===== src/rtl/cursor_overlay_pkg.sv =====
// Shared definitions for the text-cursor overlay stage.
// Character-cell geometry, register map, reset values of the cursor
// registers, and the packed pixel-stream record that travels from pixgen
// through the overlay to vga_output.
package cursor_overlay_pkg;

  // Character-cell geometry and screen size in cells.
  localparam int CHAR_W       = 8;
  localparam int CHAR_H       = 16;
  localparam int COLS         = 80;
  localparam int ROWS         = 30;
  localparam int BLINK_FRAMES = 16;

  // Counter widths.
  localparam int PX_W    = $clog2(CHAR_W);
  localparam int COL_W   = 7;
  localparam int ROW_W   = 5;
  localparam int SCAN_W  = $clog2(CHAR_H);
  localparam int BLINK_W = $clog2(BLINK_FRAMES);

  // Register map for the host write port.
  localparam logic [1:0] ADDR_COL   = 2'd0;
  localparam logic [1:0] ADDR_ROW   = 2'd1;
  localparam logic [1:0] ADDR_SHAPE = 2'd2;
  localparam logic [1:0] ADDR_CTRL  = 2'd3;

  // Cursor shape: scanline range within the cell, inclusive.
  typedef struct packed {
    logic [SCAN_W-1:0] scan_last;
    logic [SCAN_W-1:0] scan_first;
  } shape_t;

  typedef struct packed {
    logic blink_en;
    logic enable;
  } ctrl_t;

  // Underline-style cursor on the last two scanlines, blinking, enabled.
  localparam shape_t SHAPE_RST = 8'hFE;
  localparam ctrl_t  CTRL_RST  = 2'b11;

  // One pixel of the video stream; colour nibbles are {red,green,blue,intense}.
  typedef struct packed {
    logic       nvis;
    logic       pixel;
    logic [3:0] fg;
    logic [3:0] bg;
  } pix_bus_t;

  localparam pix_bus_t PIX_BLANK = '{nvis: 1'b1, pixel: 1'b0, fg: 4'h0, bg: 4'h0};

  // True when the scanline lies inside the cursor shape. An inverted range
  // (first > last) never matches, which gives "no cursor" for free.
  function automatic logic scan_in_shape(input logic [SCAN_W-1:0] scan,
                                         input shape_t           shape);
    return (scan >= shape.scan_first) && (scan <= shape.scan_last);
  endfunction

endpackage


===== src/rtl/cursor_blink.sv =====
// Cursor blink generator.
// Counts frame-start pulses and toggles the visible phase every
// BLINK_FRAMES frames. The phase starts as "shown" out of reset.
// Ports:
//   clk        dot clock
//   nrst       synchronous active-low reset
//   frameStart one-cycle pulse at the start of each frame
//   phase      1 = cursor shown, 0 = cursor hidden
module cursor_blink
  import cursor_overlay_pkg::*;
(
  input  logic clk,
  input  logic nrst,
  input  logic frameStart,
  output logic phase
);

  localparam logic [BLINK_W-1:0] BLINK_LAST = BLINK_W'(BLINK_FRAMES - 1);

  logic [BLINK_W-1:0] frame_cnt_q, frame_cnt_d;
  logic               phase_q, phase_d;

  always_comb begin
    frame_cnt_d = frame_cnt_q;
    phase_d     = phase_q;
    if (frameStart) begin
      if (frame_cnt_q == BLINK_LAST) begin
        frame_cnt_d = '0;
        phase_d     = ~phase_q;
      end else begin
        frame_cnt_d = frame_cnt_q + 1'b1;
      end
    end
  end

  // NOTE: state registers use non-blocking assignments so every flop samples
  // the pre-edge value of its neighbours; blocking here would create
  // order-dependent simulation and a mismatch with the synthesized netlist.
  always_ff @(posedge clk) begin
    if (!nrst) begin
      frame_cnt_q <= '0;
      phase_q     <= 1'b1;
    end else begin
      frame_cnt_q <= frame_cnt_d;
      phase_q     <= phase_d;
    end
  end

  assign phase = phase_q;

endmodule


===== src/rtl/cursor_overlay.sv =====
// Text-cursor overlay between pixgen and vga_output.
// Tracks the character cell and scanline of the incoming pixel from the
// visibility strobe, inverts the pixel inside the host-programmed cursor
// cell, and re-registers the whole stream with one clock of latency.
// Ports:
//   clk, nrst                 dot clock, synchronous active-low reset
//   regWr/regAddr/regWrData   host cursor-register write port
//   frameStart                one-cycle pulse before the first visible line
//   nVisIn, pixelIn, fg*/bg*  pixel stream from pixgen
//   nVisOut, pixelOut, fg*Out/bg*Out  same stream, delayed one clock
module cursor_overlay
  import cursor_overlay_pkg::*;
(
  input  logic       clk,
  input  logic       nrst,
  input  logic       regWr,
  input  logic [1:0] regAddr,
  input  logic [7:0] regWrData,
  input  logic       frameStart,
  input  logic       nVisIn,
  input  logic       pixelIn,
  input  logic       fgRed,
  input  logic       fgGreen,
  input  logic       fgBlue,
  input  logic       fgIntense,
  input  logic       bgRed,
  input  logic       bgGreen,
  input  logic       bgBlue,
  input  logic       bgIntense,
  output logic       nVisOut,
  output logic       pixelOut,
  output logic       fgRedOut,
  output logic       fgGreenOut,
  output logic       fgBlueOut,
  output logic       fgIntenseOut,
  output logic       bgRedOut,
  output logic       bgGreenOut,
  output logic       bgBlueOut,
  output logic       bgIntenseOut
);

  localparam logic [PX_W-1:0]   PX_LAST   = PX_W'(CHAR_W - 1);
  localparam logic [SCAN_W-1:0] SCAN_LAST = SCAN_W'(CHAR_H - 1);
  localparam logic [COL_W-1:0]  COL_LAST  = COL_W'(COLS - 1);
  localparam logic [ROW_W-1:0]  ROW_LAST  = ROW_W'(ROWS - 1);

  // Cursor registers.
  logic [COL_W-1:0] cur_col_q, cur_col_d;
  logic [ROW_W-1:0] cur_row_q, cur_row_d;
  shape_t           shape_q, shape_d;
  ctrl_t            ctrl_q, ctrl_d;

  // Position of the pixel currently presented on the input.
  logic [PX_W-1:0]   px_q, px_d;
  logic [COL_W-1:0]  col_q, col_d;
  logic [SCAN_W-1:0] scan_q, scan_d;
  logic [ROW_W-1:0]  row_q, row_d;
  logic              nvis_prev_q;

  pix_bus_t in_bus, out_d, out_q;
  logic     blink_phase;
  logic     cursor_hit;
  logic     line_end;

  cursor_blink u_blink (
    .clk        (clk),
    .nrst       (nrst),
    .frameStart (frameStart),
    .phase      (blink_phase)
  );

  // Register file: upper data bits beyond each field's width are dropped.
  // NOTE: every always_comb output gets its default first, so no path through
  // the case leaves a variable unassigned and no latch is inferred.
  always_comb begin
    cur_col_d = cur_col_q;
    cur_row_d = cur_row_q;
    shape_d   = shape_q;
    ctrl_d    = ctrl_q;
    if (regWr) begin
      case (regAddr)
        ADDR_COL:   cur_col_d = regWrData[COL_W-1:0];
        ADDR_ROW:   cur_row_d = regWrData[ROW_W-1:0];
        ADDR_SHAPE: shape_d   = shape_t'(regWrData);
        ADDR_CTRL:  ctrl_d    = ctrl_t'(regWrData[1:0]);
        default:    ;
      endcase
    end
  end

  // Visible-to-blank transition marks the end of a scanline.
  assign line_end = !nvis_prev_q && nVisIn;

  // Position counters. Column and row saturate so mismatched timing can
  // never wrap the cursor onto the opposite screen edge.
  always_comb begin
    px_d   = px_q;
    col_d  = col_q;
    scan_d = scan_q;
    row_d  = row_q;
    if (frameStart) begin
      px_d   = '0;
      col_d  = '0;
      scan_d = '0;
      row_d  = '0;
    end else if (line_end) begin
      px_d  = '0;
      col_d = '0;
      if (scan_q == SCAN_LAST) begin
        scan_d = '0;
        if (row_q != ROW_LAST) row_d = row_q + 1'b1;
      end else begin
        scan_d = scan_q + 1'b1;
      end
    end else if (!nVisIn) begin
      if (px_q == PX_LAST) begin
        px_d = '0;
        if (col_q != COL_LAST) col_d = col_q + 1'b1;
      end else begin
        px_d = px_q + 1'b1;
      end
    end
  end

  // Out-of-range column/row never compares equal, so they simply never hit.
  assign cursor_hit = ctrl_q.enable
                    & (blink_phase | ~ctrl_q.blink_en)
                    & (col_q == cur_col_q)
                    & (row_q == cur_row_q)
                    & scan_in_shape(scan_q, shape_q)
                    & ~nVisIn;

  assign in_bus = '{nvis:  nVisIn,
                    pixel: pixelIn,
                    fg:    {fgRed, fgGreen, fgBlue, fgIntense},
                    bg:    {bgRed, bgGreen, bgBlue, bgIntense}};

  always_comb begin
    out_d       = in_bus;
    out_d.pixel = pixelIn ^ cursor_hit;
  end

  always_ff @(posedge clk) begin
    if (!nrst) begin
      cur_col_q   <= '0;
      cur_row_q   <= '0;
      shape_q     <= SHAPE_RST;
      ctrl_q      <= CTRL_RST;
      px_q        <= '0;
      col_q       <= '0;
      scan_q      <= '0;
      row_q       <= '0;
      nvis_prev_q <= 1'b1;
      out_q       <= PIX_BLANK;
    end else begin
      cur_col_q   <= cur_col_d;
      cur_row_q   <= cur_row_d;
      shape_q     <= shape_d;
      ctrl_q      <= ctrl_d;
      px_q        <= px_d;
      col_q       <= col_d;
      scan_q      <= scan_d;
      row_q       <= row_d;
      nvis_prev_q <= nVisIn;
      out_q       <= out_d;
    end
  end

  assign nVisOut      = out_q.nvis;
  assign pixelOut     = out_q.pixel;
  assign fgRedOut     = out_q.fg[3];
  assign fgGreenOut   = out_q.fg[2];
  assign fgBlueOut    = out_q.fg[1];
  assign fgIntenseOut = out_q.fg[0];
  assign bgRedOut     = out_q.bg[3];
  assign bgGreenOut   = out_q.bg[2];
  assign bgBlueOut    = out_q.bg[1];
  assign bgIntenseOut = out_q.bg[0];

endmodule


===== config.mk =====
export PLATFORM = asap7
export DESIGN_NAME = cursor_overlay
export DESIGN_NICKNAME = d
export VERILOG_FILES = /design/src/rtl/cursor_overlay_pkg.sv /design/src/rtl/cursor_blink.sv /design/src/rtl/cursor_overlay.sv
export SDC_FILE = /design/constraint.sdc
export NUM_CORES = 1
export LEC_CHECK = 0
export ABC_CLOCK_PERIOD_IN_PS = 580
export BUFFER_PORTS_ARGS = -buffer_cell BUFx2_ASAP7_75t_R
export CAP_MARGIN = 20
export CORE_UTILIZATION = 35
export CORNER = WC
export CTS_CLUSTER_SIZE = 16
export DETAILED_ROUTE_END_ITERATION = 10
export PLACE_DENSITY = 0.62
export SYNTH_ARGS = -nofsm -noshare
export SYNTH_HDL_FRONTEND = slang
export SYNTH_HIERARCHICAL = 1
export SYNTH_MINIMUM_KEEP_SIZE = 0
export SYNTH_SLANG_ARGS = --single-unit

===== constraint.sdc =====
# times in ps, capacitances in fF
create_clock -name clk -period 580 [get_ports clk]
set_input_delay 29 -clock clk [delete_from_list [all_inputs] [get_ports clk]]
set_output_delay 29 -clock clk [all_outputs]
set_load 0.5 [all_outputs]

==> results by group, run 1 <==
Run status
  • Outcome: finished, final reports clean

Clock tree
  • Root Buffer: BUFx2
  • Num CTS Buffers: 5
  • # resized after CTS: 0
  • Clock buffer depth: 2
  • Clk slew on worst S/H paths: around 84 ps
  • Clk Latency, worst-skew pair: approximately 94 ps
  • Post-CTS setup buffer count: 0
  • CTS tree: done
  • Clock sink total: 56
  • Htree depth: 2

STA
  • Endpoints failing hold: 0
  • Worst-Margin Slew: roughly 210 ps
  • Fin crit share: between 80% and 90%
  • Fmax: 1987 MHz
  • Slew Limit Fails: 0
  • RSZ-0062 raised after global routing: false
  • TNS Setup: 0 ps
  • Clock skew: approximately 13 ps
  • Crit path time final: between 500 and 600 ps
  • Final setup fails: 0
  • Rel. slew slack: between 30% and 40%

Detailed routing
  • Final WL: around 640 um
  • Starting DRC count in detailed routing: around 60
  • DRC viols: 0
  • Post-DR vias/cell: just under 6
  • Drt wl/cell: roughly 1.5 um
  • Routed Antenna Nets: 0
  • DR pass1 iterations: 2
  • Routed via count: 2464

Global routing
  • Grt ovf: 0
  • Number of global-route vias before repair: between 2000 and 2500
  • Maximum number of pins on one net before global-route repair: 31
  • Global-route wire length before repair: 1.042 mm
  • GR Util All Layers: approximately 5.3%

Floorplan
  • Starting Density: between 30% and 40%
  • Die ar.: roughly 150 sq um
  • Die X: about 12 um
  • I/O pin cnt: 34
  • Core area: 102.5 sq um
  • Die Height: 12.30 um
  • Site Rows: 37

Logic synthesis
  • Synth unique cells: 26
  • Synthesized cell area: roughly 37 sq um
  • Sequential-to-total area share from yosys stat: between 40% and 50%
  • Cell count after synthesis: between 200 and 300
  • Cell taking the most area after synthesis: DFFHQNx1
  • YS warnings: 33
  • Synth area leaders: DFFHQNx1 (44%), NAND2x1 (7.8%), OA211x2 (5.0%)
  • Post-synth top area share: between 40% and 50%
  • Syn nets: 303
  • Synth Area per Inst: roughly 0.13 sq um
  • Post-synthesis register bit count: 56

Worst setup path
  • Worst Path Max Fanout: 6
  • Worst EP arrival: ~570 ps
  • Crit. End Element: flop
  • Crit path buffers/inverters: 0
  • Worst setup SP type: flop
  • Cell family with most CP delay: simple AND/OR/NAND/NOR gates
  • CP Data Required Time: about 650 ps
  • Crit path cell chain: XOR2x2 > OR4x1 > OR4x1 > OR5x1 > OR5x1 > OAI21x1
  • CP max stage cell: DFFHQNx1
  • CP Class: flop to flop
  • Slowest stage delay, CP: ~130 ps

Cells and area
  • Share of cells above drive strength 1: roughly 44%
  • Area growth syn-to-layout: 18.77%
  • FF+latch area: between 15 and 20 sq um
  • Non-filler instance count after layout: approximately 420
  • Fill count: ~500
  • Final Cell Area: 44.10 sq um
  • Final net count: 367
  • Ant. Diodes: 0
  • Area of the multi-input gates: between 15 and 20 sq um
  • Final Util: between 40 and 50%

Pwr
  • Pwr Total: 0.0001543 W
  • Peak VDD IR: 0.001167 V
  • Leakage power: between 500 and 600 nW
  • Pwr dens: ~3500 mW/mm^2

Placed design
  • HPWL after DPL: 454.6 um
  • PortBufs: 33
  • Placed Cells: 364
  • Final GP Congestion: about 0.51
  • Area post-placement: around 40 sq um

Run
  • Max Cap Violations: 0

Min path
  • Hold Path Class: primary input to flop
## synth_stat cells
library cell / count
XOR2x2: 10
AO21x1: 10
OR2x2: 16
AND3x1: 13
NAND2x1: 33
XOR2x1: 1
NOR3x1: 3
DFFHQNx1: 56
BUFx2: 23
AO22x1: 4
OR4x1: 8
MAJx2: 1
AOI211x1: 1
OAI21x1: 10
XNOR2x2: 3
INVx1: 28
AO21x2: 1
AOI21x1: 1
OAI22x1: 4
INVx2: 1
OR3x1: 14
NOR2x1: 1
OA211x2: 16
OR5x1: 2
AO221x1: 2
AND2x2: 17
## cells by family after synthesis
| family | count (synthesis) | share of synthesized area [%] |
|---|---|---|
| DFF | 56 | 43.97 |
| and+or+nand+nor | 107 | 26.27 |
| xor gates and xnor gates | 14 | 6.086 |
| adders and majority gates | 1 | 0.3534 |
| AOI/OAI and AO/OA | 49 | 15.35 |
| buffers and inverters | 52 | 7.970 |
## where the power goes
part	internal, W	switching, W
Clock	0.0000111	0.0000287
Sequential	0.0000927	0.00000210
Combinational	0.0000115	0.00000761
Total	0.000115	0.0000384
## stage by stage
stage	hold WS (ps)	setup WS, ps
2_1_floorplan	22.79	107.2
3_3_place_gp	63.11	96.94
3_5_place_dp	63.48	94.74
4_1_cts	0.2911	76.79
5_1_grt	2.382	68.84
6_report	6.573	76.76
## placed cells by master, fill, tap and decap left out
| master | netlist | final |
|---|---|---|
| OAI22x1 | 4 | 4 |
| NAND2x1 | 33 | 33 |
| AO221x1 | 2 | 2 |
| INVx3 | 0 | 1 |
| DFFHQNx1 | 56 | 56 |
| OA211x2 | 16 | 16 |
| OAI21x1 | 10 | 10 |
| AO21x1 | 10 | 10 |
| AND3x1 | 13 | 13 |
| AND2x2 | 17 | 17 |
| XNOR2x2 | 3 | 3 |
| AO22x1 | 4 | 4 |
| INVx2 | 1 | 1 |
| INVx1 | 28 | 28 |
| OR3x1 | 14 | 14 |
| OR4x1 | 8 | 8 |
| BUFx2 | 23 | 85 |
| BUFx4f | 0 | 1 |
| MAJx2 | 1 | 1 |
| AO21x2 | 1 | 1 |
| AOI211x1 | 1 | 1 |
| XOR2x2 | 10 | 10 |
| NOR2x1 | 1 | 1 |
| NOR3x1 | 3 | 3 |
| INVx5 | 0 | 1 |
| OR2x2 | 16 | 16 |
| AOI21x1 | 1 | 1 |
| OR5x1 | 2 | 2 |
| XOR2x1 | 1 | 1 |
## tightest hold or removal path, stage by stage
cell and delay, ps:
BUFx2 23, BUFx2 34, INVx2 15, OAI21x1 12, AND3x1 24
## state kept, by name (all words and copies together) (netlist names)
name and cells:
bgGreenOut 1, u_blink/frame_cnt_q 4, row_q 5, nVisOut 1, bgBlueOut 1, ctrl_q 2, shape_q 8, px_q 3
bgRedOut 1, u_blink/phase 1, fgBlueOut 1, fgRedOut 1, cur_row_q 5, bgIntenseOut 1, fgIntenseOut 1, cur_col_q 7
col_q 7, fgGreenOut 1, pixelOut 1, scan_q 4
## layer usage
layer	GRT usage, %	up-vias	routed length, um
M1	-	1043	-
M2	11.67	1316	265
M3	10.68	70	325
M4	1.276	35	24
M5	2.281	0	26
M6	0	0	0
M7	0	-	0
## area by class of cell
cell class                 instances  share of cell area (%)
timing repair buffer              80                   13.22
sequential                        56                   37.02
tap                               74                   4.893
inverter                          29                   2.909
multi-input combinational        171                   40.46
clock buffer                       6                   1.091
clock inverter                     2                  0.3967
## final timing paths
kind                                                       endpoint  cells past startpoint                  start  slack (ps)
worst max-delay path                            pixelOut$_SDFF_PN0_                      6  row_q[0]$_SDFFE_PP0P_          77
worst min-delay path            u_blink/frame_cnt_q[1]$_SDFFE_PN0P_                      5             frameStart           7
worst min register to register                 px_q[1]$_SDFFE_PP0N_                      2   px_q[1]$_SDFFE_PP0N_          95
worst max register to register                  pixelOut$_SDFF_PN0_                      6  row_q[0]$_SDFFE_PP0P_          77
## what timing repair did
action / 4_1_cts / 5_1_grt
hold buffers: 34 / 12
endpoints found under the hold margin: 37 / 14
endpoints found under the setup margin: 0 / 0
No activity file was read; power rests on OpenSTA's default activity.
==> inputs of run 2 (changes only) <==
REMOVE_ABC_BUFFERS = 1   (was not set)
==> run 2 against run 1 <==
  * Sequential power about the same
  * Global-route usage down 0.12 points
  * Design area down 2.8%
  * Total power down 2.1%
  * Sequential share of layout area up 1.1 points
  * Register-to-register slack better by 3 ps
  * Sequential cell count unchanged
  * Die area unchanged
  * Core utilization down 1.2 points
  * Hold slack worse by 2.2 ps
  * Count of clock-buffer cells in the layout up 1
  * Critical path depth unchanged
  * Critical endpoint unchanged
  * Largest cell class unchanged
==> results by group, run 2 (synthesized netlist as in run 1, its figures left out) <==
STA
  • Rel. slew slack: ~36%
  • Crit path setup slack, layout: approximately 80 ps
  • Fmax: between 2000 and 2500 MHz
  • Final setup fails: 0
  • Slew Limit Fails: 0
  • Worst-Margin Slew: a little over 200 ps
  • Fin crit share: a little under nine tenths
  • Clock skew: 8.910 ps
  • TNS Setup: 0 ps
  • Crit path time final: between 400 and 500 ps
  • RSZ-0062 raised after global routing: false
  • Endpoints failing hold: 0

Cells and area
  • Max reg flops: 8
  • Most frequent cells in the layout: BUFx2 (69), DFFHQNx1 (56), NAND2x1 (33), INVx1 (28), AND2x2 (17)
  • Fill count: between 500 and 600
  • Final Cell Area: around 43 sq um
  • Area growth syn-to-layout: 15.47%
  • Ant. Diodes: 0
  • Final net count: around 350
  • Most flops, register: shape_q
  • Commonest non-fill, non-tap cell in the layout: BUFx2
  • Share of cells above drive strength 1: a little over 40%
  • Biggest regs: shape_q: 8 flops, col_q: 7 flops, cur_col_q: 7 flops

Clock tree
  • Clk slew on worst S/H paths: a little over 70 ps
  • # resized after CTS: 0
  • Root Buffer: BUFx2
  • Htree depth: 2
  • CTS tree: done
  • Clk Latency, worst-skew pair: 86 ps
  • Num CTS Buffers: 5
  • Clock buffer depth: 2
  • Clock sink total: 56

Pwr
  • Pwr dens: 3523 mW/mm^2
  • Peak VDD IR: 0.001447 V
  • Pwr Total: 0.0001511 W
  • Leakage power: ~510 nW

Placed design
  • Final GP Congestion: around 0.55
  • PortBufs: 33
  • Worst slack, placed: between 90 and 100 ps
  • HPWL after DPL: roughly 450 um
  • Area post-placement: around 40 sq um

Worst setup path
  • CP Data Required Time: 644 ps
  • Worst reg2reg startpoint: col_q[5]$_SDFFE_PP0P_
  • Worst Path Max Fanout: 5
  • Worst reg-to-reg setup slack: roughly 80 ps
  • Worst R2R End: pixelOut$_SDFF_PN0_
  • Worst setup SP type: flop
  • Worst r2r path cells: 6
  • CP Class: flop to flop
  • Crit. End Element: flop
  • Worst EP arrival: around 560 ps

Floorplan
  • Die X: 12.30 um
  • Die ar.: 151.3 sq um
  • I/O pin cnt: 34
  • Die Height: 12.30 um
  • Site Rows: 37
  • Starting Density: around 36%
  • Core area: 102.5 sq um

Detailed routing
  • DRC viols: 0
  • Drt wl/cell: 1.546 um
  • DR pass1 iterations: 3
  • Starting DRC count in detailed routing: just under 50
  • Post-DR vias/cell: 5.845
  • Routed Antenna Nets: 0
  • Routed via count: about 2300
  • Final WL: approximately 620 um

Global routing
  • GR Util All Layers: around 5.2%
  • Grt ovf: 0
  • Number of global-route vias before repair: 2293
  • Global-route wire length before repair: about 1.0 mm
  • Maximum number of pins on one net before global-route repair: 31

Min path
  • Hold Path Sink: row_q[1]$_SDFFE_PP0P_
  • Min-delay src: frameStart
  • Hold Path Class: primary input to flop
  • Hold Path Stages: 4

Run status
  • Outcome: finished, final reports clean

Run
  • Max Cap Violations: 0
-- run 2: cell count changes in the layout (fill, tap and decap cells not counted), sizes merged --
| cell | previous run | this run |
|---|---|---|
| BUF | 86 | 71 |
| INV | 31 | 29 |
-- run 2: worst max-delay path: stages, from the launching register on --
cell and delay, ps:
DFFHQNx1 125, XOR2x1 52, OR4x1 60, OR4x1 59
OR5x1 85, OR5x1 81, OAI21x1 15
-- run 2: power breakdown --
part	switching [W]	internal (W)
Clock	0.0000262	0.0000119
Combinational	0.00000717	0.0000105
Sequential	0.00000213	0.0000927
-- run 2: per-stage QoR --
step           hold WS [ps]  utilization [%]  cells
6_report              4.338            41.84    401
5_1_grt               1.861            41.84    401
4_1_cts               1.640            41.76    400
3_5_place_dp          63.96            39.12    364
3_3_place_gp          63.14            39.12    364
2_1_floorplan         22.79                -    256
-- run 2: final cells by class --
class	count	area (sq um)	area share [%]
multi-input combinational	171	17.85	41.62
timing repair buffer	64	4.666	10.88
inverter	29	1.283	2.992
tap	74	2.158	5.032
sequential	56	16.33	38.08
clock buffer	7	0.5978	1.394
-- run 2: per-layer routing --
layer / share of wire, % / vias to the layer above / wire length, um / track usage [%]
M1: - / 1009 / - / -
M6: 0 / 0 / 0 / 0
M4: 7.3 / 14 / 45 / 1.994
M7: 0 / - / 0 / 0
M5: 1.5 / 0 / 9 / 1.017
M2: 44 / 1234 / 270 / 11.92
M3: 47 / 87 / 294 / 10.33
-- run 2: worst max-delay path by stage --
stage | startpoint | to | slack [ps] | cells past startpoint
CTS | col_q[5]$_SDFFE_PP0P_ | pixelOut$_SDFF_PN0_ | 82 | 6
floorplan | col_q[5]$_SDFFE_PP0P_ | pixelOut$_SDFF_PN0_ | 107 | 6
global placement | col_q[5]$_SDFFE_PP0P_ | pixelOut$_SDFF_PN0_ | 98 | 6
detailed placement | col_q[5]$_SDFFE_PP0P_ | pixelOut$_SDFF_PN0_ | 95 | 6
finish | col_q[5]$_SDFFE_PP0P_ | pixelOut$_SDFF_PN0_ | 80 | 6
global route | row_q[0]$_SDFFE_PP0P_ | pixelOut$_SDFF_PN0_ | 75 | 6
-- run 2: what timing repair did --
item	in CTS	in global routing
hold buffers	29	1
setup endpoints to repair	0	0
endpoints found under the hold margin	28	1
setup buffers	0	0
==> inputs of run 3 (changes only) <==
BUFFER_PORTS_ARGS = -buffer_cell BUFx4_ASAP7_75t_R   (was -buffer_cell BUFx2_ASAP7_75t_R)
==> run 3 against run 2 <==
  * Clock power rose by 5%
  * First-iteration DRC count grew 27%
  * Global-route usage grew 0.067 points
  * Highest routed layer unchanged
==> results by group, run 3 (synthesized netlist as in run 1, its figures left out) <==
Detailed routing
  • Drt wl/cell: 1.552 um
  • Post-DR vias/cell: 5.831
  • Starting DRC count in detailed routing: 62
  • M3 wire len: ~300 um
  • Routed Antenna Nets: 0
  • Routed via count: around 2300
  • WL M2: 277 um
  • DRC viols: 0
  • Final WL: around 620 um
  • DR pass1 iterations: 4
  • WL M4: 38 um

Worst setup path
  • Worst Setup EP: pixelOut$_SDFF_PN0_
  • Worst setup path start: col_q[5]$_SDFFE_PP0P_
  • Slowest stage delay, CP: ~130 ps
  • Crit. End Element: flop
  • Worst reg-to-reg setup slack: around 76 ps
  • CP Class: flop to flop
  • Worst reg2reg startpoint: col_q[5]$_SDFFE_PP0P_
  • Worst setup SP type: flop
  • Worst Path Max Fanout: 5
  • CP Data Required Time: 645 ps
  • Worst r2r path cells: 6
  • Worst EP arrival: around 570 ps
  • Worst R2R End: pixelOut$_SDFF_PN0_
  • CP max stage cell: DFFHQNx1
  • Crit path cell chain: XOR2x1 > OR4x1 > OR4x1 > OR5x1 > OR5x1 > OAI21x1

STA
  • Hold_ws: around 11 ps
  • Crit path setup slack, layout: between 70 and 80 ps
  • Worst-Margin Slew: ~200 ps
  • Endpoints failing hold: 0
  • Clock skew: 11.94 ps
  • Slew Limit Fails: 0
  • Fmax: 1985 MHz
  • TNS Setup: 0 ps
  • Final setup fails: 0
  • Crit path time final: slightly above 500 ps
  • Rel. slew slack: a little over a third
  • RSZ-0062 raised after global routing: false
  • Fin crit share: 86.86%

Min path
  • Min-delay src: nVisIn
  • Hold Path Class: primary input to flop

Floorplan
  • Die X: approximately 12 um
  • Site Rows: 37
  • Die ar.: 151.3 sq um
  • Starting Density: between 30% and 40%
  • I/O pin cnt: 34
  • Die Height: 12.30 um
  • Core area: slightly above 100 sq um

Clock tree
  • CTS tree: done
  • Num CTS Buffers: 5
  • Clock buffer depth: 2
  • Clk Latency, worst-skew pair: approximately 89 ps
  • Htree depth: 2
  • Root Buffer: BUFx2
  • Clk slew on worst S/H paths: roughly 74 ps
  • # resized after CTS: 0
  • Clock sink total: 56

Global routing
  • Grt ovf: 0
  • Maximum number of pins on one net before global-route repair: 31
  • Number of global-route vias before repair: between 2000 and 2500
  • Global-route wire length before repair: 1.044 mm
  • GR Util All Layers: about 5.3%

Cells and area
  • Commonest non-fill, non-tap cell in the layout: DFFHQNx1
  • Final Cell Area: between 40 and 50 sq um
  • Most flops, register: shape_q
  • Biggest regs: shape_q: 8 flops, col_q: 7 flops, cur_col_q: 7 flops
  • Share of cells above drive strength 1: 41.77%
  • Area growth syn-to-layout: 18.38%
  • Ant. Diodes: 0
  • Most frequent cells in the layout: DFFHQNx1 (56), BUFx2 (38), NAND2x1 (33), BUFx4 (33), INVx1 (28)
  • Final net count: 352
  • Max reg flops: 8

Run status
  • Outcome: finished, final reports clean

Pwr
  • Pwr dens: 3520 mW/mm^2
  • Peak VDD IR: approximately 0.0014 V
  • Leakage power: roughly 540 nW

Placed design
  • HPWL after DPL: between 400 and 500 um
  • Worst slack, placed: 94.92 ps
  • Final GP Congestion: 0.5283
  • Area post-placement: 40.98 sq um
  • PortBufs: 33

Run
  • Max Cap Violations: 0
## run 3: cell count changes in the layout (fill, tap and decap cells not counted), sizes merged
cell,before,now
BUF,71,72
## run 3: where the power goes
part / total (W) / internal [W] / switching (W)
combinational: 0.0000199 / 0.0000123 / 0.00000723
clock: 0.0000399 / 0.0000140 / 0.0000259
sequential: 0.0000949 / 0.0000926 / 0.00000213
## run 3: stage by stage
step / instances / total power [W] / utilization [%]
2_1_floorplan: 256 / 0.0001084 / -
3_3_place_gp: 363 / 0.0001156 / 39.99
3_5_place_dp: 363 / 0.0001157 / 39.99
4_1_cts: 400 / 0.0001559 / 42.75
5_1_grt: 402 / 0.0001595 / 42.89
6_report: 402 / 0.0001547 / 42.89
## run 3: how the worst min path moves through the flow
stage                                  to  slack, ps  cells past startpoint
detailed placement  row_q[1]$_SDFFE_PP0P_         65                      2
floorplan           row_q[1]$_SDFFE_PP0P_         23                      1
finish                 nVisOut$_SDFF_PN1_         11                      3
global placement    row_q[1]$_SDFFE_PP0P_         64                      2
global route           nVisOut$_SDFF_PN1_          4                      3
CTS                 row_q[1]$_SDFFE_PP0P_          2                      4
## run 3: final cells by class
| class | count | area [sq um] |
|---|---|---|
| clock buffer | 7 | 0.6415 |
| fill | 528 | 58.54 |
| inverter | 29 | 1.283 |
| multi-input combinational | 171 | 17.85 |
| sequential | 56 | 16.33 |
| tap | 74 | 2.158 |
| timing repair buffer | 65 | 5.701 |
## run 3: critical path, delay by kind of cell (launching register included)
family                    cells  cell delay, ps
xor gates and xnor gates      1              52
AOI/OAI and AO/OA             1              16
DFF                           1             126
and+or+nand+nor               4             285
## run 3: repair_timing
action / 4_1_cts / 5_1_grt
endpoints found under the setup margin: 0 / 0
setup buffers: 0 / 0
endpoints found under the hold margin: 27 / 2
hold buffers: 30 / 2
## run 3: metal layers
metal  vias to the layer above  GRT usage, %  share of wire, %
M7                           -             0                 0
M6                           0             0                 0
M5                           0         1.182               1.8
M4                          16         2.074               6.1
M3                          68         10.47                48
M2                        1250         11.85                44
M1                        1010             -                 -
